This run uses the ASAP7 PDK with modified .lib files. The gates' delay, capacitance and power values were changed, so the results differ from those of the original ASAP7. The other PDK files (.lef, .gds, wire RC) are unchanged.

`config.mk`:
```
export PLATFORM = asap7
export DESIGN_NAME = key_loader
export DESIGN_NICKNAME = d
export VERILOG_FILES = /design/src/rtl/key_loader.sv
export SDC_FILE = /design/constraint.sdc
export NUM_CORES = 1
export LEC_CHECK = 0
export BC_NLDM_LIB_FILES = /design/modified/asap7sc7p5t_AO_RVT_FF_nldm_211120.lib /design/modified/asap7sc7p5t_INVBUF_RVT_FF_nldm_220122.lib /design/modified/asap7sc7p5t_OA_RVT_FF_nldm_211120.lib /design/modified/asap7sc7p5t_SIMPLE_RVT_FF_nldm_211120.lib /design/modified/asap7sc7p5t_SEQ_RVT_FF_nldm_220123.lib
export BUFFER_PORTS_ARGS = -buffer_cell BUFx3_ASAP7_75t_R
export CAP_MARGIN = 20
export CORE_ASPECT_RATIO = 0.8
export CORE_UTILIZATION = 42
export CORNER = BC
export CTS_CLUSTER_DIAMETER = 25
export DETAILED_ROUTE_END_ITERATION = 8
export SLEW_MARGIN = 10
export SYNTH_ARGS = -nofsm -noshare
export SYNTH_HDL_FRONTEND = slang
export SYNTH_SLANG_ARGS = --single-unit
export TNS_END_PERCENT = 50
```
`constraint.sdc`:
```
# times in ps, capacitances in fF
create_clock -name clk -period 160 [get_ports clk]
set_input_delay 32 -clock clk [delete_from_list [all_inputs] [get_ports clk]]
set_output_delay 32 -clock clk [all_outputs]
set_load 2 [all_outputs]
```
`src/rtl/key_loader.sv`:
```
// key_loader
// Serial key-delivery block for a locked combinational netlist.
// A key arrives serially, LSB first, followed by one even-parity bit, and is
// assembled in a shift register. If the parity check passes, the key is
// committed to a held output register that drives the core's keyIn_0_* pins.
//
// Ports:
//   clk        rising-edge clock
//   rst        synchronous active-high reset
//   start      one-cycle pulse; begins a new load and aborts any load in progress
//   bit_in     serial key data (LSB first), then the parity bit
//   bit_valid  bit_in is accepted on cycles where this is high while loading
//   clear      zeroes key_out, drops key_ready, aborts any load
//   key_out    committed key; key_out[i] drives keyIn_0_i
//   key_ready  high while key_out holds a parity-checked key
//   busy       high while a load is in progress (SHIFT or PARITY)
//   error      sticky parity-failure flag
module key_loader #(
  parameter int KEY_WIDTH = 16
) (
  input  logic                 clk,
  input  logic                 rst,
  input  logic                 start,
  input  logic                 bit_in,
  input  logic                 bit_valid,
  input  logic                 clear,
  output logic [KEY_WIDTH-1:0] key_out,
  output logic                 key_ready,
  output logic                 busy,
  output logic                 error
);

  localparam int CntW = $clog2(KEY_WIDTH + 1);
  localparam logic [CntW-1:0] LastIdx = CntW'(KEY_WIDTH - 1);

  typedef enum logic [1:0] {
    IDLE,
    SHIFT,
    PARITY
  } state_t;

  state_t                state_q;
  logic [KEY_WIDTH-1:0]  shreg_q;
  logic [KEY_WIDTH-1:0]  shreg_d;
  logic [KEY_WIDTH-1:0]  key_q;
  logic [CntW-1:0]       cnt_q;
  logic                  par_q;
  logic                  ready_q;
  logic                  busy_q;
  logic                  error_q;

  // Shift-register insert: the incoming bit lands at position cnt_q. A
  // compare-per-bit mask keeps the index width independent of the counter.
  always_comb begin
    shreg_d = shreg_q;
    for (int i = 0; i < KEY_WIDTH; i++) begin
      if (cnt_q == CntW'(i)) begin
        shreg_d[i] = bit_in;
      end
    end
  end

  // Load FSM with all outputs registered. Priority is rst, clear, start,
  // then bit_valid, so a start in the same cycle as a bit drops the bit.
  always_ff @(posedge clk) begin
    if (rst) begin
      state_q <= IDLE;
      shreg_q <= '0;
      key_q   <= '0;
      cnt_q   <= '0;
      par_q   <= 1'b0;
      ready_q <= 1'b0;
      busy_q  <= 1'b0;
      error_q <= 1'b0;
    end else if (clear) begin
      state_q <= IDLE;
      shreg_q <= '0;
      key_q   <= '0;
      cnt_q   <= '0;
      par_q   <= 1'b0;
      ready_q <= 1'b0;
      busy_q  <= 1'b0;
      error_q <= 1'b0;
    end else if (start) begin
      // key_q/ready_q are left alone: the previous good key keeps driving
      // the core until a new one commits.
      state_q <= SHIFT;
      shreg_q <= '0;
      cnt_q   <= '0;
      par_q   <= 1'b0;
      busy_q  <= 1'b1;
      error_q <= 1'b0;
    end else if (bit_valid) begin
      case (state_q)
        SHIFT: begin
          shreg_q <= shreg_d;
          par_q   <= par_q ^ bit_in;
          cnt_q   <= cnt_q + CntW'(1);
          if (cnt_q == LastIdx) begin
            state_q <= PARITY;
          end
        end
        PARITY: begin
          // Even parity: data XOR plus parity bit must be zero.
          if ((par_q ^ bit_in) == 1'b0) begin
            key_q   <= shreg_q;
            ready_q <= 1'b1;
          end else begin
            error_q <= 1'b1;
          end
          state_q <= IDLE;
          busy_q  <= 1'b0;
        end
        default: begin
          state_q <= state_q;
        end
      endcase
    end
  end

  assign key_out   = key_q;
  assign key_ready = ready_q;
  assign busy      = busy_q;
  assign error     = error_q;

endmodule

```
`asap7_excerpts/config.mk`:
```
# Some lines of asap7/config.mk
# The design's config.mk overrides what is set with ?=.
export DONT_USE_CELLS          = *x1p*_ASAP7* *xp*_ASAP7*
export DONT_USE_CELLS          += SDF* ICG*
export MIN_ROUTING_LAYER       ?= M2
export MIN_CLK_ROUTING_LAYER   ?= M4
export MAX_ROUTING_LAYER       ?= M7
```
`asap7_excerpts/tech.lef`:
```
# Some lines of asap7/lef/asap7_tech_1x_201209.lef
LAYER M1
  TYPE ROUTING ;
  DIRECTION VERTICAL ;
  PITCH 0.036 ;
  WIDTH 0.018 ;
END M1
LAYER M2
  TYPE ROUTING ;
  DIRECTION HORIZONTAL ;
  WIDTH 0.018 ;
  PITCH 0.045 0.036 ;
END M2
LAYER M3
  TYPE ROUTING ;
  DIRECTION VERTICAL ;
  PITCH 0.036 ;
  WIDTH 0.018 ;
END M3
LAYER M4
  TYPE ROUTING ;
  DIRECTION HORIZONTAL ;
  PITCH 0.048 ;
  WIDTH 0.024 ;
END M4
LAYER M5
  TYPE ROUTING ;
  DIRECTION VERTICAL ;
  PITCH 0.048 ;
  WIDTH 0.024 ;
END M5
LAYER M6
  TYPE ROUTING ;
  DIRECTION HORIZONTAL ;
  PITCH 0.064 ;
  WIDTH 0.032 ;
END M6
LAYER M7
  TYPE ROUTING ;
  DIRECTION VERTICAL ;
  PITCH 0.064 ;
  WIDTH 0.032 ;
  TYPE ROUTING ;
  DIRECTION VERTICAL ;
END M7
# Some lines of asap7/lef/asap7sc7p5t_28_R_1x_220121a.lef
SITE asap7sc7p5t
  CLASS CORE ;
  SIZE 0.054 BY 0.270 ;
END asap7sc7p5t
```
`asap7_excerpts/setRC.tcl`:
```
# Some lines of asap7/setRC.tcl
# kohm/um and fF/um, for estimates until the routed wires are extracted.
set_layer_rc -layer M2 -resistance 4.62311E-02 -capacitance 1.84542E-01
set_layer_rc -layer M3 -resistance 3.63251E-02 -capacitance 1.53955E-01
set_layer_rc -layer M4 -resistance 2.03083E-02 -capacitance 1.89434E-01
set_layer_rc -layer M5 -resistance 1.93005E-02 -capacitance 1.71593E-01
set_layer_rc -layer M6 -resistance 1.18619E-02 -capacitance 1.76146E-01
set_layer_rc -layer M7 -resistance 1.25311E-02 -capacitance 1.47030E-01
set_wire_rc -signal -resistance 3.23151E-02 -capacitance 1.73323E-01
set_wire_rc -clock -resistance 5.13971E-02 -capacitance 1.44549E-01
```
`asap7_excerpts/modified/cells.lib`:
```
/* Modified .lib (not the original ASAP7 values) */
/* An excerpt, not the whole library; the values are the modified ones that the flow read. Cells:
   for some kinds of gate, the type with the most total area after synthesis of run 1. It also
   covers part of the worst setup path after layout of run 1. Delay tables are given for some arcs
   of that path, cut to the rows and columns near its slews and loads. Where several tables fit an
   arc's edges, the slowest sets its delay; tables that set no delay on this path are left out. The
   other tables are samples, cut to their first index points. Units and nominal conditions, the same
   in each file, are given once. Everything else is left out. */
/* /design/modified/asap7sc7p5t_AO_RVT_FF_nldm_211120.lib (modified) */
library (asap7sc7p5t_AO_RVT_FF_nldm_211120) {
  delay_model : table_lookup;
  capacitive_load_unit (1,ff);
  leakage_power_unit : "1pW";
  time_unit : "1ps";
  voltage_unit : "1V";
  nom_voltage : 0.77;
  lu_table_template (delay_template_7x7_x1) {
    variable_1 : input_net_transition;
    variable_2 : total_output_net_capacitance;
  }
  cell (AO21x1_ASAP7_75t_R) {
    area : 0.08748;
    leakage_power () {
      value : 169.771;
    }
    pin (Y) {
      direction : output;
      function : "(A1 * A2) + (B)";
      max_capacitance : 46.08;
      timing () {
        related_pin : "A1";
        timing_sense : positive_unate;
        timing_type : combinational;
        cell_rise (delay_template_7x7_x1) {
          index_1 ("5, 10, 20");
          index_2 ("0.72, 1.44, 2.88");
          values ( \
            "13.5361, 16.0332, 20.5059", \
            "14.4999, 17.0011, 21.4678", \
            "16.0956, 18.6426, 23.1569" \
          );
        }
      }
    }
    pin (A1) {
      direction : input;
      capacitance : 0.682009;
      rise_capacitance : 0.682009;
      fall_capacitance : 0.672757;
    }
    pin (A2) {
      direction : input;
      capacitance : 0.69759;
      rise_capacitance : 0.69759;
      fall_capacitance : 0.697401;
    }
    pin (B) {
      direction : input;
      capacitance : 0.697909;
      rise_capacitance : 0.6895;
      fall_capacitance : 0.697909;
    }
  }
}
/* /design/modified/asap7sc7p5t_INVBUF_RVT_FF_nldm_220122.lib (modified) */
library (asap7sc7p5t_INVBUF_RVT_FF_nldm_211120) {
  lu_table_template (delay_template_7x7_x1) {
    variable_1 : input_net_transition;
    variable_2 : total_output_net_capacitance;
  }
  cell (BUFx2_ASAP7_75t_R) {
    area : 0.0729;
    leakage_power () {
      value : 96.5462;
    }
    pin (Y) {
      direction : output;
      function : "A";
      max_capacitance : 92.16;
    }
    pin (A) {
      direction : input;
      capacitance : 0.623205;
      rise_capacitance : 0.623205;
      fall_capacitance : 0.622842;
    }
  }
  cell (BUFx6f_ASAP7_75t_R) {
    area : 0.1458;
    pin (Y) {
      direction : output;
      function : "A";
      max_capacitance : 184.32;
      timing () {
        related_pin : "A";
        timing_sense : positive_unate;
        timing_type : combinational;
        cell_rise (delay_template_7x7_x1) {
          index_1 ("5, 10, 20");
          index_2 ("11.52, 23.04, 46.08");
          values ( \
            "10.5966, 14.2114, 21.2198", \
            "11.6294, 15.2427, 22.2275", \
            "13.3495, 16.9848, 23.9839" \
          );
        }
      }
    }
    pin (A) {
      direction : input;
      capacitance : 1.43981;
      rise_capacitance : 1.43981;
      fall_capacitance : 1.43599;
    }
  }
  cell (INVx1_ASAP7_75t_R) {
    area : 0.04374;
    leakage_power () {
      value : 68.8202;
    }
    pin (Y) {
      direction : output;
      function : "!A";
      max_capacitance : 46.08;
      timing () {
        related_pin : "A";
        timing_sense : negative_unate;
        timing_type : combinational;
        cell_rise (delay_template_7x7_x1) {
          index_1 ("5, 10, 20");
          index_2 ("0.72, 1.44, 2.88");
          values ( \
            "3.91253, 5.40021, 8.31334", \
            "5.02593, 6.66703, 9.56703", \
            "6.60162, 8.7815, 12.2165" \
          );
        }
      }
    }
    pin (A) {
      direction : input;
      capacitance : 0.642693;
      rise_capacitance : 0.642657;
      fall_capacitance : 0.642693;
    }
  }
}
/* /design/modified/asap7sc7p5t_OA_RVT_FF_nldm_211120.lib (modified) */
library (asap7sc7p5t_OA_RVT_FF_nldm_211120) {
  lu_table_template (delay_template_7x7_x1) {
    variable_1 : input_net_transition;
    variable_2 : total_output_net_capacitance;
  }
  power_lut_template (power_template_7x7_x1) {
    variable_1 : input_transition_time;
    variable_2 : total_output_net_capacitance;
  }
  cell (OA211x2_ASAP7_75t_R) {
    area : 0.11664;
    leakage_power () {
      value : 180.187;
    }
    pin (Y) {
      direction : output;
      function : "(A1 * B * C) + (A2 * B * C)";
      max_capacitance : 92.16;
      timing () {
        related_pin : "A2";
        timing_sense : positive_unate;
        timing_type : combinational;
        cell_rise (delay_template_7x7_x1) {
          index_1 ("20, 40, 80, 160");
          index_2 ("1.44, 2.88");
          values ( \
            "13.5377, 15.2142", \
            "15.996, 17.7147", \
            "19.2469, 20.987", \
            "23.2776, 25.1014" \
          );
        }
      }
      internal_power () {
        related_pin : "C";
        when : "(!A1 * A2 * B)";
        rise_power (power_template_7x7_x1) {
          index_1 ("5, 10, 20");
          index_2 ("1.44, 2.88");
          values ( \
            "0.208009, 0.213447", \
            "0.20608, 0.211334", \
            "0.203686, 0.208124" \
          );
        }
      }
    }
    pin (A1) {
      direction : input;
      capacitance : 0.622341;
      rise_capacitance : 0.617135;
      fall_capacitance : 0.622341;
    }
    pin (A2) {
      direction : input;
      capacitance : 0.655982;
      rise_capacitance : 0.655577;
      fall_capacitance : 0.655982;
    }
    pin (B) {
      direction : input;
      capacitance : 0.50257;
      rise_capacitance : 0.50257;
      fall_capacitance : 0.494835;
    }
    pin (C) {
      direction : input;
      capacitance : 0.51435;
      rise_capacitance : 0.51435;
      fall_capacitance : 0.505013;
    }
  }
}
/* /design/modified/asap7sc7p5t_SIMPLE_RVT_FF_nldm_211120.lib (modified) */
library (asap7sc7p5t_SIMPLE_RVT_FF_nldm_250407) {
  lu_table_template (delay_template_7x7) {
    variable_1 : input_net_transition;
    variable_2 : total_output_net_capacitance;
  }
  power_lut_template (power_template_7x7) {
    variable_1 : input_transition_time;
    variable_2 : total_output_net_capacitance;
  }
  cell (AND3x1_ASAP7_75t_R) {
    area : 0.08748;
    cell_leakage_power : 78.0236;
    leakage_power () {
      value : 78.0236;
    }
    pin (Y) {
      direction : output;
      function : "(A * B * C)";
      max_capacitance : 46.08;
    }
    pin (A) {
      direction : input;
      capacitance : 0.692521;
      rise_capacitance : 0.691567;
      fall_capacitance : 0.692521;
    }
    pin (B) {
      direction : input;
      capacitance : 0.649194;
      rise_capacitance : 0.649194;
      fall_capacitance : 0.637353;
    }
    pin (C) {
      direction : input;
      capacitance : 0.684142;
      rise_capacitance : 0.684142;
      fall_capacitance : 0.671487;
    }
  }
  cell (AND5x2_ASAP7_75t_R) {
    area : 0.2916;
    pin (Y) {
      direction : output;
      function : "(A * B * C * D * E)";
      max_capacitance : 368.64;
      timing () {
        related_pin : "E";
        timing_sense : positive_unate;
        timing_type : combinational;
        cell_rise (delay_template_7x7) {
          index_1 ("10, 20, 40");
          index_2 ("5.76, 11.52");
          values ( \
            "29.7413, 37.1043", \
            "30.7396, 38.1024", \
            "32.167, 39.5436" \
          );
        }
      }
    }
    pin (A) {
      direction : input;
      capacitance : 1.15183;
      rise_capacitance : 1.14828;
      fall_capacitance : 1.15183;
    }
    pin (B) {
      direction : input;
      capacitance : 1.10092;
      rise_capacitance : 1.10092;
      fall_capacitance : 1.06805;
    }
    pin (C) {
      direction : input;
      capacitance : 1.13461;
      rise_capacitance : 1.13461;
      fall_capacitance : 1.10146;
    }
    pin (D) {
      direction : input;
      capacitance : 1.09932;
      rise_capacitance : 1.09932;
      fall_capacitance : 1.06239;
    }
    pin (E) {
      direction : input;
      capacitance : 1.08689;
      rise_capacitance : 1.08689;
      fall_capacitance : 1.04992;
    }
  }
  cell (NAND2x1_ASAP7_75t_R) {
    area : 0.08748;
    cell_leakage_power : 155.539;
    leakage_power () {
      value : 155.539;
    }
    pin (Y) {
      direction : output;
      function : "(!A) + (!B)";
      max_capacitance : 46.08;
      timing () {
        related_pin : "A";
        timing_sense : negative_unate;
        timing_type : combinational;
        cell_rise (delay_template_7x7) {
          index_1 ("5, 10");
          index_2 ("0.72, 1.44, 2.88");
          values ( \
            "4.65296, 5.85432, 8.18958", \
            "5.63639, 6.84492, 9.19608" \
          );
        }
      }
      internal_power () {
        related_pin : "B";
        rise_power (power_template_7x7) {
          index_1 ("5, 10");
          index_2 ("0.72, 1.44");
          values ( \
            "0.207194, 0.22653", \
            "0.188973, 0.205749" \
          );
        }
      }
    }
    pin (A) {
      direction : input;
      capacitance : 1.13293;
      rise_capacitance : 1.13293;
      fall_capacitance : 1.09758;
    }
    pin (B) {
      direction : input;
      capacitance : 1.13458;
      rise_capacitance : 1.13289;
      fall_capacitance : 1.13458;
    }
  }
  cell (NOR2x1_ASAP7_75t_R) {
    area : 0.08748;
    cell_leakage_power : 92.2045;
    leakage_power () {
      value : 92.2045;
    }
    pin (Y) {
      direction : output;
      function : "(!A * !B)";
      max_capacitance : 46.08;
      timing () {
        related_pin : "A";
        timing_sense : negative_unate;
        timing_type : combinational;
        cell_rise (delay_template_7x7) {
          index_1 ("5, 10, 20");
          index_2 ("0.72, 1.44, 2.88");
          values ( \
            "4.46188, 5.70414, 8.13384", \
            "5.26333, 6.54524, 8.9871", \
            "6.29585, 7.82425, 10.5375" \
          );
        }
      }
    }
    pin (A) {
      direction : input;
      capacitance : 1.42717;
      rise_capacitance : 1.3791;
      fall_capacitance : 1.42717;
    }
    pin (B) {
      direction : input;
      capacitance : 1.44649;
      rise_capacitance : 1.44649;
      fall_capacitance : 1.44392;
    }
  }
  cell (OR5x1_ASAP7_75t_R) {
    area : 0.11664;
    cell_leakage_power : 102.853;
    leakage_power () {
      value : 102.853;
    }
    pin (Y) {
      direction : output;
      function : "(A) + (B) + (C) + (D) + (E)";
      max_capacitance : 46.08;
      timing () {
        related_pin : "A";
        timing_sense : positive_unate;
        timing_type : combinational;
        cell_rise (delay_template_7x7) {
          index_1 ("5, 10, 20");
          index_2 ("0.72, 1.44, 2.88");
          values ( \
            "7.01773, 8.27155, 10.5469", \
            "7.90698, 9.16064, 11.4414", \
            "9.37798, 10.6451, 12.935" \
          );
        }
      }
    }
    pin (A) {
      direction : input;
      capacitance : 0.646768;
      rise_capacitance : 0.646768;
      fall_capacitance : 0.644597;
    }
    pin (B) {
      direction : input;
      capacitance : 0.595625;
      rise_capacitance : 0.582636;
      fall_capacitance : 0.595625;
    }
    pin (C) {
      direction : input;
      capacitance : 0.59334;
      rise_capacitance : 0.579721;
      fall_capacitance : 0.59334;
    }
    pin (D) {
      direction : input;
      capacitance : 0.593803;
      rise_capacitance : 0.579126;
      fall_capacitance : 0.593803;
    }
    pin (E) {
      direction : input;
      capacitance : 0.64028;
      rise_capacitance : 0.624668;
      fall_capacitance : 0.64028;
    }
  }
  cell (XNOR2x2_ASAP7_75t_R) {
    area : 0.16038;
    cell_leakage_power : 155.909;
    leakage_power () {
      value : 155.909;
    }
    pin (Y) {
      direction : output;
      function : "(A * B) + (!A * !B)";
      max_capacitance : 92.16;
    }
    pin (A) {
      direction : input;
      capacitance : 1.40691;
      rise_capacitance : 1.39858;
      fall_capacitance : 1.40691;
    }
    pin (B) {
      direction : input;
      capacitance : 1.31864;
      rise_capacitance : 1.31864;
      fall_capacitance : 1.19368;
    }
  }
  cell (XOR2x1_ASAP7_75t_R) {
    area : 0.17496;
    pin (Y) {
      direction : output;
      function : "(A * !B) + (!A * B)";
      max_capacitance : 46.08;
      timing () {
        related_pin : "A";
        timing_sense : positive_unate;
        timing_type : combinational;
        when : "!B";
        cell_rise (delay_template_7x7) {
          index_1 ("20, 40");
          index_2 ("2.88, 5.76");
          values ( \
            "20.4343, 27.2016", \
            "23.3077, 30.0707" \
          );
        }
      }
    }
    pin (A) {
      direction : input;
      capacitance : 2.21059;
      rise_capacitance : 2.21059;
      fall_capacitance : 2.19401;
    }
    pin (B) {
      direction : input;
      capacitance : 2.206;
      rise_capacitance : 2.206;
      fall_capacitance : 2.12618;
    }
  }
}
/* /design/modified/asap7sc7p5t_SEQ_RVT_FF_nldm_220123.lib (modified) */
library (asap7sc7p5t_SEQ_RVT_FF_nldm_220123) {
  lu_table_template (delay_template_7x7) {
    variable_1 : input_net_transition;
    variable_2 : total_output_net_capacitance;
  }
  power_lut_template (passive_power_template_7x1) {
    variable_1 : input_transition_time;
  }
  cell (DFFHQNx1_ASAP7_75t_R) {
    area : 0.2916;
    leakage_power () {
      value : 248.652;
    }
    pin (QN) {
      direction : output;
      function : "IQN";
      max_capacitance : 46.08;
      timing () {
        related_pin : "CLK";
        timing_sense : non_unate;
        timing_type : rising_edge;
        cell_rise (delay_template_7x7) {
          index_1 ("20, 40");
          index_2 ("2.88, 5.76, 11.52");
          values ( \
            "41.5369, 49.652, 63.8538", \
            "44.8388, 52.953, 67.1545" \
          );
        }
      }
    }
    pin (CLK) {
      direction : input;
      capacitance : 0.662953;
      rise_capacitance : 0.65716;
      fall_capacitance : 0.662953;
      internal_power () {
        when : "(!D * !QN)";
        fall_power (passive_power_template_7x1) {
          index_1 ("5, 10, 20");
          values ( \
            "1.05841, 1.04987, 1.04226" \
          );
        }
      }
    }
    pin (D) {
      direction : input;
      capacitance : 0.789114;
      rise_capacitance : 0.789114;
      fall_capacitance : 0.786455;
    }
    ff (IQN,IQNN) {
      clocked_on : "CLK";
      next_state : "!D";
    }
  }
}
```
The following results are with the modified .lib, not the original.
Word-level counts from Yosys, hierarchy flattened
Cells that the tools add are included.
{ "word_totals": {"register_bits": 43, "input_bits": 6, "out_inout_bits": 19, "elab_cells": 83} }
{ "classes": {"n_addsub": 1, "eq_ne": 19, "muxes": 7, "n_bitwise": 3, "reduce_logical": 29} }
{ "ops": {"columns": ["op", "count"], "rows": [
  ["3-bit AND reduction", 19],
  ["5-bit by 4-bit equality test with 1-bit output, second input constant", 8],
  ["5-bit by 3-bit equality test with 1-bit output, second input constant", 4],
  ["5-bit by 2-bit equality test with 1-bit output, second input constant", 2],
  ["2-bit nonzero test", 3],
  ["5-bit by 1-bit adder with 5-bit output, second input constant", 1],
  ["5-bit by 1-bit equality test with 1-bit output, second input constant", 1],
  ["5-bit logical NOT", 1],
  ["1-bit two-way mux", 5],
  ["2-bit one-hot mux with 2 select lines", 1],
  ["2-bit AND reduction", 2],
  ["4-bit AND reduction", 1],
  ["3-bit inequality test, second input constant", 1],
  ["3-bit nonzero test", 1],
  ["3-bit OR reduction", 1],
  ["2-bit by 1-bit equality test with 1-bit output, second input constant", 1],
  ["2-bit equality test, second input constant", 1],
  ["2-bit two-way mux", 1],
  ["2-bit inequality test, second input constant", 1],
  ["1-bit inverter", 2],
  ["2-bit OR reduction", 1],
  ["1-bit bitwise XOR", 1]
]} }

Longest topological paths before layout
Gate-level depths: netlist of run 1.
{ "logic_depth": {"word_depth": 5, "mapped_depth": 6, "mapped_depth_nobuf": 4} }

Worst setup path after synthesis of run 1
OpenSTA, ideal clock, no wires.
{ "synth_timing": {"path_kind": "reg-to-reg", "startpoint": "register state_q[0]", "endpoint": "register cnt_q[4]", "setup_time_ps": 13.2, "arrival_ps": 120.8, "required_ps": 146.8, "setup_slack_ps": 26.0, "path_stages_with_launch": 6, "n_path_buf": 1, "synth_period_minus_slack_ps": 134.0, "path_cell_list": "DFFHQNx1 BUFx3 INVx1 AND5x1 XNOR2x2 AND2x4"} }
{ "synth_via": {"elab_chain_len": 2} }
{ "synth_rtl": {"columns": ["element", "line_no", "rtl"], "rows": [
  ["start, declared", "42", "state_t state_q;"],
  ["start signal, assigned", "115", "state_q <= state_q;"],
  ["2-bit by 1-bit equality test with 1-bit output", "94", "case (state_q)"],
  ["2-bit AND reduction (no source line)", null, null],
  ["end signal, assigned", "98", "cnt_q <= cnt_q + CntW'(1);"],
  ["end, declared", "46", "logic [CntW-1:0] cnt_q;"]
]} }
No other way between the ends.
A chain may end at the register's enable or synchronous reset.

Worst setup path after layout of run 1
{ "layout_timing": {"startpoint": "register par_q", "endpoint": "register key_q[0], in the netlist key_out[0]"} }
{ "layout_via": {"elab_chain_len": 3} }
{ "layout_rtl": {"columns": ["element", "line_no", "rtl"], "rows": [
  ["start, declared", "47", "logic par_q;"],
  ["start signal, assigned", "97", "par_q <= par_q ^ bit_in;"],
  ["1-bit bitwise XOR", "105", "if ((par_q ^ bit_in) == 1'b0) begin"],
  ["1-bit inverter (no source line)", null, null],
  ["4-bit AND reduction (no source line)", null, null],
  ["end signal, assigned", "106", "key_q <= shreg_q;"],
  ["end, declared", "45", "logic [KEY_WIDTH-1:0] key_q;"]
]} }
No other way between the ends.

Use of the excerpt's cells after synthesis of run 1
{ "synth_cell_usage": {"columns": ["cell", "count", "total_area_um2"], "rows": [
  ["DFFHQNx1", 43, 12.539],
  ["OA211x2", 24, 2.799],
  ["NAND2x1", 24, 2.100],
  ["INVx1", 43, 1.881],
  ["AND3x1", 13, 1.137],
  ["OR5x1", 8, 0.933],
  ["XNOR2x2", 5, 0.802],
  ["AO21x1", 8, 0.700],
  ["BUFx2", 9, 0.656],
  ["AND5x2", 2, 0.583],
  ["BUFx6f", 3, 0.437],
  ["NOR2x1", 3, 0.262],
  ["XOR2x1", 1, 0.175],
  ["other types (11)", 46, 4.636],
  ["total", 232, 29.641]
]} }

Slew, load and delay along the final worst setup path of run 1
Loads are pin plus wire capacitance. Wire resistance can move a delay away from a plain table lookup.
{ "layout_path_start": {"path_kind": "reg-to-reg", "launch_clk_at_ps": 28.7} }
{ "layout_path_arcs": {"columns": ["cell", "arc", "edge_in_out", "wire_delay_in_ps", "input_transition_ps", "output_load_fF", "arc_delay_ps", "t_out_ps"], "rows": [
  ["DFFHQNx1", "CLK->QN", "rise->rise", 0.0, 24.1, 3.71, 44.4, 73.1],
  ["XOR2x1", "A->Y", "rise->rise", 0.2, 27.8, 2.96, 21.7, 95.0],
  ["AND5x2", "E->Y", "rise->rise", 0.2, 22.8, 1.45, 25.4, 120.6],
  ["BUFx6f", "A->Y", "rise->rise", 0.1, 9.7, 32.34, 11.6, 132.2],
  ["OA211x2", "A2->Y", "rise->rise", 15.7, 52.9, 0.96, 16.5, 164.4]
]} }
{ "layout_capture": {"arrival_ps": 164.4, "required_ps": 182.2, "setup_slack_ps": 17.7} }

The following results are with the modified .lib, not the original.
==> flow_metrics.tcl, run 1 <==
set metrics [dict create \
    wl_m2_um 210 \
    die_area_um2 108.4 \
    crit_arrival_ps 164 \
    power_uw 921.2 \
    die_w_um 11.39 \
    syn_area_per_cell_um2 0.1278 \
    gr-total-overflow 0 \
    dp_hpwl_um 337.4 \
    start_util 0.4352 \
    finalCriticalPeriod_ps 142.3 \
    grt_setup_unrepaired "no" \
    yosysSeqAreaShare 0.4230 \
    ctsResizeCount 0 \
    core.rowCount 27 \
    path_buf_inv 1 \
    synthDistinctLibCells 24 \
    slowest_stage "DFFHQNx1" \
    critical_path_class "reg -> reg" \
    diodes 0 \
    regArea_um2 12.54 \
    cp-endpoint "key_out[0]$_SDFFE_PP0P_" \
    drtIter0Drc 42 \
    crit_path_end_kind "flop" \
    vias_per_cell 6.316 \
    maxSlewViolCount 0 \
    tightest_slew_ps 52.94 \
    routedWlPerCell_um 1.526 \
    remaining_drc_errors 0 \
    power_density_mw_per_mm2 27350 \
    drtPass1Iterations 4 \
    wl_m4_um 38 \
    cts_setup_buffers 0 \
    numCtsBuffers 5 \
    worst_slack_ps 17.71 \
    cts_root_buffer "BUFx2" \
    period_share 0.8893 \
    syn-num-nets 238 \
    final-hold-violation-count 0 \
    vias 1958 \
    multi_input_area_um2 13.52 \
    grt_use_total 0.05771 \
    crit_family "flip-flops" \
    cp.depth 4 \
    core_area_um2 68.10 \
    drv_cap 0 \
    status "complete, no violations" \
    layout.nets 261 \
    clock_sinks 43 \
    hp-class "in -> reg" \
    r2r_end "key_out[0]$_SDFFE_PP0P_" \
    fin_setup_tns_ps 0 \
    ys_ff_latch 43 \
    grt_pass1_wl_um 793 \
    cts_max_level 2 \
    finalSetupViolCount 0 \
    portBuffers 24 \
    grt_pass1_vias 1824 \
    syn_to_final_growth_pct 13.63 \
    synth_area_um2 29.64 \
    io_pins 25 \
    clk_latency_ps 29 \
    critPathMaxStageDelay_ps 44 \
    fin_cells 310 \
    startpoint "par_q$_SDFFE_PP0P_" \
    placed_cell_area_um2 32.63 \
    finalClockSkew_ps 3.025 \
    r2r_cells 4 \
    setup.worst_path.start_class "flop" \
    drt-total-wl_um 473 \
    cts_tree "done" \
    die_y_um 9.514 \
    numPlacedInstances 302 \
    m3_length_um 208 \
    postCtsHoldBufs 0 \
    synth_top_cell_by_area "DFFHQNx1" \
    yosysTopAreaCellShare 0.4230 \
    drive_above_1_share 0.3516 \
    r2r_start "par_q$_SDFFE_PP0P_" \
    fillerInstances 382 \
    peakVddDrop_mv 7.295 \
    ys_warn_count 1 \
    worst-r2r-setup-slack_ps 18 \
    netlist_top_cells_area "DFFHQNx1 (42%), OA211x2 (9.4%), NAND2x1 (7.1%)" \
    syn_inst 232 \
    required_ps 182 \
    pre_cts_ws_ps 25.07 \
    holdCritStartpoint "start" \
    path_clk_slew_ps 24 \
    clock_path_buffers 2 \
    p_leak_uw 0.03595 \
    fmax_mhz 7028 \
    final_area_um2 33.68 \
    cp_max_fo 33 \
    crit_chain "XOR2x1, AND5x2, BUFx6f, OA211x2" \
    grt_max_degree 34 \
    gp_congestion 0.5072 \
    slew_headroom 0.8346 \
    ant_nets 0 \
]
==> state kept, by name, indices dropped and copies added (netlist names) <==
| signal | flops |
|---|---|
| state_q | 2 |
| busy | 1 |
| key_ready | 1 |
| par_q | 1 |
| shreg_q | 16 |
| cnt_q | 5 |
| error | 1 |
| key_out | 16 |
==> cell usage after synthesis (all sizes together) <==
master / n
AND2: 11
XOR2: 1
OR3: 1
AO22: 1
NOR3: 1
AND4: 6
AND5: 5
NAND2: 24
OR4: 8
NOR2: 3
OR5: 8
INV: 43
OA21: 6
XNOR2: 5
AND3: 13
DFFHQN: 43
AO21: 8
BUF: 19
OA211: 24
AOI21: 2
==> cell type report <==
type	count	area share
clock inverters	1	0.001299
repair buffers	35	0.09264
well taps	54	0.04675
clock buffers	7	0.02987
inverters	43	0.05584
flip-flops and latches	43	0.3723
multi-input cells	127	0.4013
==> power by group <==
part | switching, uW | internal, uW
combinational | 19.9 | 10.4
clock | 165 | 141
sequential | 0.629 | 584
total | 186 | 736
==> placed cells by master, fill, tap and decap left out <==
master / instances
DFFHQNx1: 43
AND4x1: 6
BUFx3: 34
OA211x2: 24
BUFx16f: 2
AND2x2: 10
AND5x2: 2
BUFx6f: 1
XOR2x1: 1
OR5x1: 8
OR3x1: 1
AND5x1: 3
BUFx2: 5
INVx1: 44
NOR3x1: 1
NOR2x1: 3
OA21x2: 6
OR4x1: 8
XNOR2x2: 5
AO22x1: 1
AO21x1: 8
AOI21x1: 2
AND3x1: 13
AND2x4: 1
NAND2x1: 24
==> per-stage QoR <==
stage	util	hold WS, ps
after global placement	0.4791	35.15
after floorplan	-	32.67
after global routing	0.4945	7.220
after detailed placement	0.4791	35.18
after CTS	0.4945	7.305
final	0.4945	7.816
==> layer usage <==
metal,GRT usage,vias to the layer above,share of wire
M7,0,-,0
M6,0,0,0
M5,0.01945,0,0.034
M4,0.02366,17,0.080
M3,0.1055,85,0.44
M2,0.1343,1031,0.44
M1,-,825,-
==> worst min-delay path by stage <==
stage	slack (ps)	to	cells after the start
after floorplan	33	busy$_SDFFE_PP0P_	1
after global placement	35	key_ready$_SDFFE_PP0P_	2
after detailed placement	35	error$_SDFFE_PP0P_	2
after CTS	7	busy$_SDFFE_PP0P_	2
after global routing	7	busy$_SDFFE_PP0P_	2
final	8	busy$_SDFFE_PP0P_	2
==> kinds of logic (layout without fill, tap and decap cells) <==
family | after synthesis | in the layout | synth area share
AOI/OAI and AO/OA | 41 | 41 | 0.1510
xor gates and xnor gates | 6 | 6 | 0.03296
buffers and inverters | 62 | 86 | 0.1210
DFF | 43 | 43 | 0.4230
and+or+nand+nor | 80 | 80 | 0.2720
No activity file was read; power rests on OpenSTA's default activity.
==> inputs of run 2 (changes only) <==
--- a/config.mk
+++ b/config.mk
@@ -6,13 +6,14 @@
 export NUM_CORES = 1
 export LEC_CHECK = 0
 export BC_NLDM_LIB_FILES = /design/modified/asap7sc7p5t_AO_RVT_FF_nldm_211120.lib /design/modified/asap7sc7p5t_INVBUF_RVT_FF_nldm_220122.lib /design/modified/asap7sc7p5t_OA_RVT_FF_nldm_211120.lib /design/modified/asap7sc7p5t_SIMPLE_RVT_FF_nldm_211120.lib /design/modified/asap7sc7p5t_SEQ_RVT_FF_nldm_220123.lib
-export BUFFER_PORTS_ARGS = -buffer_cell BUFx3_ASAP7_75t_R
 export CAP_MARGIN = 20
 export CORE_ASPECT_RATIO = 0.8
 export CORE_UTILIZATION = 42
 export CORNER = BC
 export CTS_CLUSTER_DIAMETER = 25
 export DETAILED_ROUTE_END_ITERATION = 8
+export DONT_BUFFER_PORTS = 1
+export HOLD_SLACK_MARGIN = 15.0
 export SLEW_MARGIN = 10
 export SYNTH_ARGS = -nofsm -noshare
 export SYNTH_HDL_FRONTEND = slang
The following results are with the modified .lib, not the original.
==> run 2 against run 1 <==
- non-clock buffer count decreased by 15
- die area stayed put
- setup slack gained 4.0 ps
- worst hold slack gained 8.3 ps
- sequential share of layout area rose by 2.1 points
- flip-flop and latch count stayed put
- largest cell class unchanged
- power shrank 10%
- cell area shrank 5.4%
- highest routed layer unchanged
- register-to-register slack gained 4 ps
- global-route usage about the same
- via count down 0.72%
- critical path depth up 1
==> flow_metrics.tcl, run 2 (synthesis results as in run 1) <==
set metrics [dict create \
    status "complete, no violations" \
    grt_max_degree 25 \
    numCtsBuffers 5 \
    hold_ws_ps 16.10 \
    drive_above_1_share 0.3112 \
    cp_max_fo 8 \
    vias_per_cell 6.590 \
    cts_root_buffer "BUFx2" \
    die_y_um 9.514 \
    cts_setup_buffers 0 \
    m3_length_um 214 \
    die_area_um2 108.4 \
    remaining_drc_errors 0 \
    dr.max_layer_used "M5" \
    grt_use_total 0.05812 \
    cts_max_level 2 \
    layout_common_cells "INVx1 (44), DFFHQNx1 (43), NAND2x1 (24), OA211x2 (24), AND3x1 (13)" \
    wl_m2_um 216 \
    vias 1944 \
    hp-class "in -> reg" \
    slew_headroom 0.8316 \
    tightest_slew_ps 53.88 \
    numPlacedInstances 280 \
    crit_arrival_ps 166 \
    dp_hpwl_um 341.5 \
    crit_path_end_kind "flop" \
    fin_setup_tns_ps 0 \
    grt_pass1_vias 1725 \
    drtPass1Iterations 4 \
    io_pins 25 \
    grt_setup_unrepaired "no" \
    ant_nets 0 \
    drv_cap 0 \
    layout_commonest_cell "INVx1" \
    critical_path_class "reg -> reg" \
    wl_m4_um 51 \
    grt_pass1_wl_um 803 \
    drtIter0Drc 72 \
    power_density_mw_per_mm2 25880 \
    period_share 0.8644 \
    finalClockSkew_ps 3.280 \
    portBuffers 0 \
    maxSlewViolCount 0 \
    p_leak_uw 0.03371 \
    core_area_um2 68.10 \
    clock_path_buffers 2 \
    gp_congestion 0.5081 \
    drt-total-wl_um 496 \
    finalSetupViolCount 0 \
    path_clk_slew_ps 24 \
    syn_to_final_growth_pct 7.477 \
    cts_tree "done" \
    fmax_mhz 7230 \
    die_w_um 11.39 \
    start_util 0.4352 \
    clock_sinks 43 \
    finalCriticalPeriod_ps 138.3 \
    layout.nets 246 \
    core.rowCount 27 \
    gr-total-overflow 0 \
    routedWlPerCell_um 1.681 \
    clk_latency_ps 29 \
    required_ps 187 \
    final-hold-violation-count 0 \
    setup.worst_path.start_class "flop" \
    diodes 0 \
    peakVddDrop_mv 5.858 \
    fin_cells 295 \
]
==> run 2: per-layer routing <==
layer,vias up,track usage
M2,1026,0.1392
M1,796,-
M4,18,0.02404
M3,104,0.1078
M6,0,0
M5,0,0.01270
M7,-,0
==> run 2: power by group <==
part	internal, uW	switching, uW	total [uW]	leakage, uW
sequential	584	0.650	585	0.0117
combinational	9.21	16.3	25.6	0.0215
clock	50.0	164	214	0.000551
==> run 2: path summary, 6_finish.rpt <==
kind	start	slack (ps)	cells after the start	endpoint
setup / recovery	par_q$_SDFFE_PP0P_	22	5	key_out[3]$_SDFFE_PP0P_
hold / removal	clear	16	3	state_q[0]$_SDFFE_PP0P_
setup reg to reg	par_q$_SDFFE_PP0P_	22	5	key_out[3]$_SDFFE_PP0P_
hold reg to reg	shreg_q[2]$_SDFFE_PP0P_	38	2	key_out[2]$_SDFFE_PP0P_
==> run 2: worst max-delay path: stages (launching register included) <==
cell and delay, ps:
DFFHQNx1 45, XOR2x1 22, AND5x2 34, BUFx3 16, NAND2x1 4, OA211x2 14
==> run 2: repair_timing <==
item | 4_1_cts | 5_1_grt
hold buffers | 5 | 2
gates resized for setup | 0 | 0
endpoints found under the hold margin | 8 | 5
==> run 2: stage by stage <==
step	power (uW)	setup WS, ps	area, um2	utilization
3_3_place_gp	629.7	21.68	30.76	0.4517
5_1_grt	840.7	17.88	31.86	0.4678
6_report	824.5	21.69	31.86	0.4678
2_1_floorplan	634.8	26.03	29.64	-
3_5_place_dp	629.7	20.04	30.76	0.4517
4_1_cts	825.3	21.25	31.71	0.4656
==> run 2: cell type report <==
cell class | instances | area, um2
clock inverters | 3 | 0.2187
inverters | 43 | 1.881
fillers | 377 | 36.25
multi-input cells | 127 | 13.52
repair buffers | 20 | 1.764
flip-flops and latches | 43 | 12.54
well taps | 54 | 1.575
clock buffers | 5 | 0.3645
==> inputs of run 3 (changes only) <==
--- a/config.mk
+++ b/config.mk
@@ -7,7 +7,6 @@
 export LEC_CHECK = 0
 export BC_NLDM_LIB_FILES = /design/modified/asap7sc7p5t_AO_RVT_FF_nldm_211120.lib /design/modified/asap7sc7p5t_INVBUF_RVT_FF_nldm_220122.lib /design/modified/asap7sc7p5t_OA_RVT_FF_nldm_211120.lib /design/modified/asap7sc7p5t_SIMPLE_RVT_FF_nldm_211120.lib /design/modified/asap7sc7p5t_SEQ_RVT_FF_nldm_220123.lib
 export CAP_MARGIN = 20
-export CORE_ASPECT_RATIO = 0.8
 export CORE_UTILIZATION = 42
 export CORNER = BC
 export CTS_CLUSTER_DIAMETER = 25
The following results are with the modified .lib, not the original.
==> run 3 against run 2 <==
- global-route usage decreased by 0.087 points
- clock skew decreased by 0.23 ps
- power increased by 5.5%
- first-iteration DRC count unchanged
- register-to-register slack improved by 2 ps
- cell area increased by 1.4%
- final cell count increased by 2.4%
- critical path type unchanged
- highest routed layer unchanged
==> flow_metrics.tcl, run 3 (synthesis results as in run 1) <==
set metrics [dict create \
    tightest_slew_ps 53.83 \
    cts_root_buffer "BUFx2" \
    portBuffers 0 \
    drt-total-wl_um 496 \
    syn_to_final_growth_pct 8.953 \
    setup.worst_path.start_class "flop" \
    wl_m2_um 210 \
    final-hold-violation-count 0 \
    cts_setup_buffers 0 \
    hp-class "in -> reg" \
    fin_setup_tns_ps 0 \
    p_leak_uw 0.03405 \
    grt_setup_unrepaired "no" \
    gp_congestion 0.5147 \
    dp_hpwl_um 348.8 \
    diodes 0 \
    io_pins 25 \
    use_m2 0.1318 \
    grt_pass1_wl_um 808 \
    drive_above_1_share 0.3182 \
    grtUsagem3 0.1122 \
    ant_nets 0 \
    required_ps 181 \
    peakVddDrop_mv 6.231 \
    start_util 0.4372 \
    busiest_layer "M2" \
    grt_max_degree 26 \
    vias_per_cell 6.407 \
    status "complete, no violations" \
    layout.nets 247 \
    maxSlewViolCount 0 \
    placed_cell_area_um2 30.97 \
    grt_use_total 0.05725 \
    cts_tree "done" \
    layout_common_cells "INVx1 (43), DFFHQNx1 (43), NAND2x1 (24), OA211x2 (24)" \
    wl_m4_um 38 \
    grt_pass1_vias 1746 \
    core_area_um2 67.80 \
    drtPass1Iterations 3 \
    crit_path_end_kind "flop" \
    critical_path_class "reg -> reg" \
    die_w_um 10.40 \
    finalCriticalPeriod_ps 136.6 \
    fmax_mhz 7321 \
    core.rowCount 30 \
    crit_arrival_ps 158 \
    m3_length_um 232 \
    path_clk_slew_ps 24 \
    remaining_drc_errors 0 \
    numCtsBuffers 5 \
    slew_headroom 0.8318 \
    die_area_um2 108.2 \
    vias 1935 \
    grtUsagem4 0.01848 \
    finalClockSkew_ps 3.053 \
    drv_cap 0 \
    clk_latency_ps 28 \
    power_density_mw_per_mm2 26930 \
    clock_path_buffers 2 \
    routedWlPerCell_um 1.642 \
    clock_sinks 43 \
    finalSetupViolCount 0 \
    cp_max_fo 6 \
    period_share 0.8537 \
    hold_ws_ps 16.35 \
    die_y_um 10.40 \
    drtIter0Drc 72 \
    gr-total-overflow 0 \
    final_area_um2 32.29 \
    cts_max_level 2 \
]
-- run 3: worst max-delay path, cell delays in order (launching register included) --
cell      delay (ps)
DFFHQNx1          46
AND2x2            18
AND5x1            30
AO21x1            18
AND3x1            15
-- run 3: path summary, 6_finish.rpt --
kind	from	endpoint	depth (start not counted)	slack, ps
setup / recovery	state_q[1]$_SDFFE_PP0P_	shreg_q[13]$_SDFFE_PP0P_	4	23
hold / removal	bit_in	shreg_q[10]$_SDFFE_PP0P_	2	16
setup reg to reg	state_q[1]$_SDFFE_PP0P_	shreg_q[13]$_SDFFE_PP0P_	4	23
hold reg to reg	shreg_q[8]$_SDFFE_PP0P_	key_out[8]$_SDFFE_PP0P_	2	38
-- run 3: through the flow --
step	total power, uW	setup slack [ps]	instances	util
after floorplan	634.8	26.03	232	-
after detailed placement	630.1	24.26	287	0.4568
after global routing	883.7	20.99	302	0.4763
final	869.8	23.41	302	0.4763
after global placement	630.1	24.86	287	0.4568
after CTS	872.8	24.83	301	0.4753
-- run 3: what timing repair did --
action / CTS / global route
resized for setup: 0 / 0
hold buffers: 6 / 1
endpoints found under the hold margin: 8 / 1
-- run 3: final cells by class --
| type | count | area (um2) |
|---|---|---|
| timing repair buffer | 21 | 1.793 |
| sequential | 43 | 12.54 |
| inverter | 43 | 1.881 |
| tap | 60 | 1.750 |
| clock inverter | 2 | 0.1312 |
| fill | 354 | 35.50 |
| multi-input combinational | 127 | 13.52 |
| clock buffer | 6 | 0.6853 |
-- run 3: where the power goes --
group / total, uW / switching (uW) / leakage (uW) / internal (uW)
clock network: 259 / 165 / 0.000775 / 95.0
logic: 25.3 / 16.0 / 0.0216 / 9.32
registers: 585 / 0.681 / 0.0117 / 584
-- run 3: layer usage --
metal | vias up | share of wire
M1 | 797 | -
M2 | 1029 | 0.42
M3 | 91 | 0.47
M4 | 18 | 0.077
M5 | 0 | 0.028
M6 | 0 | 0
M7 | - | 0
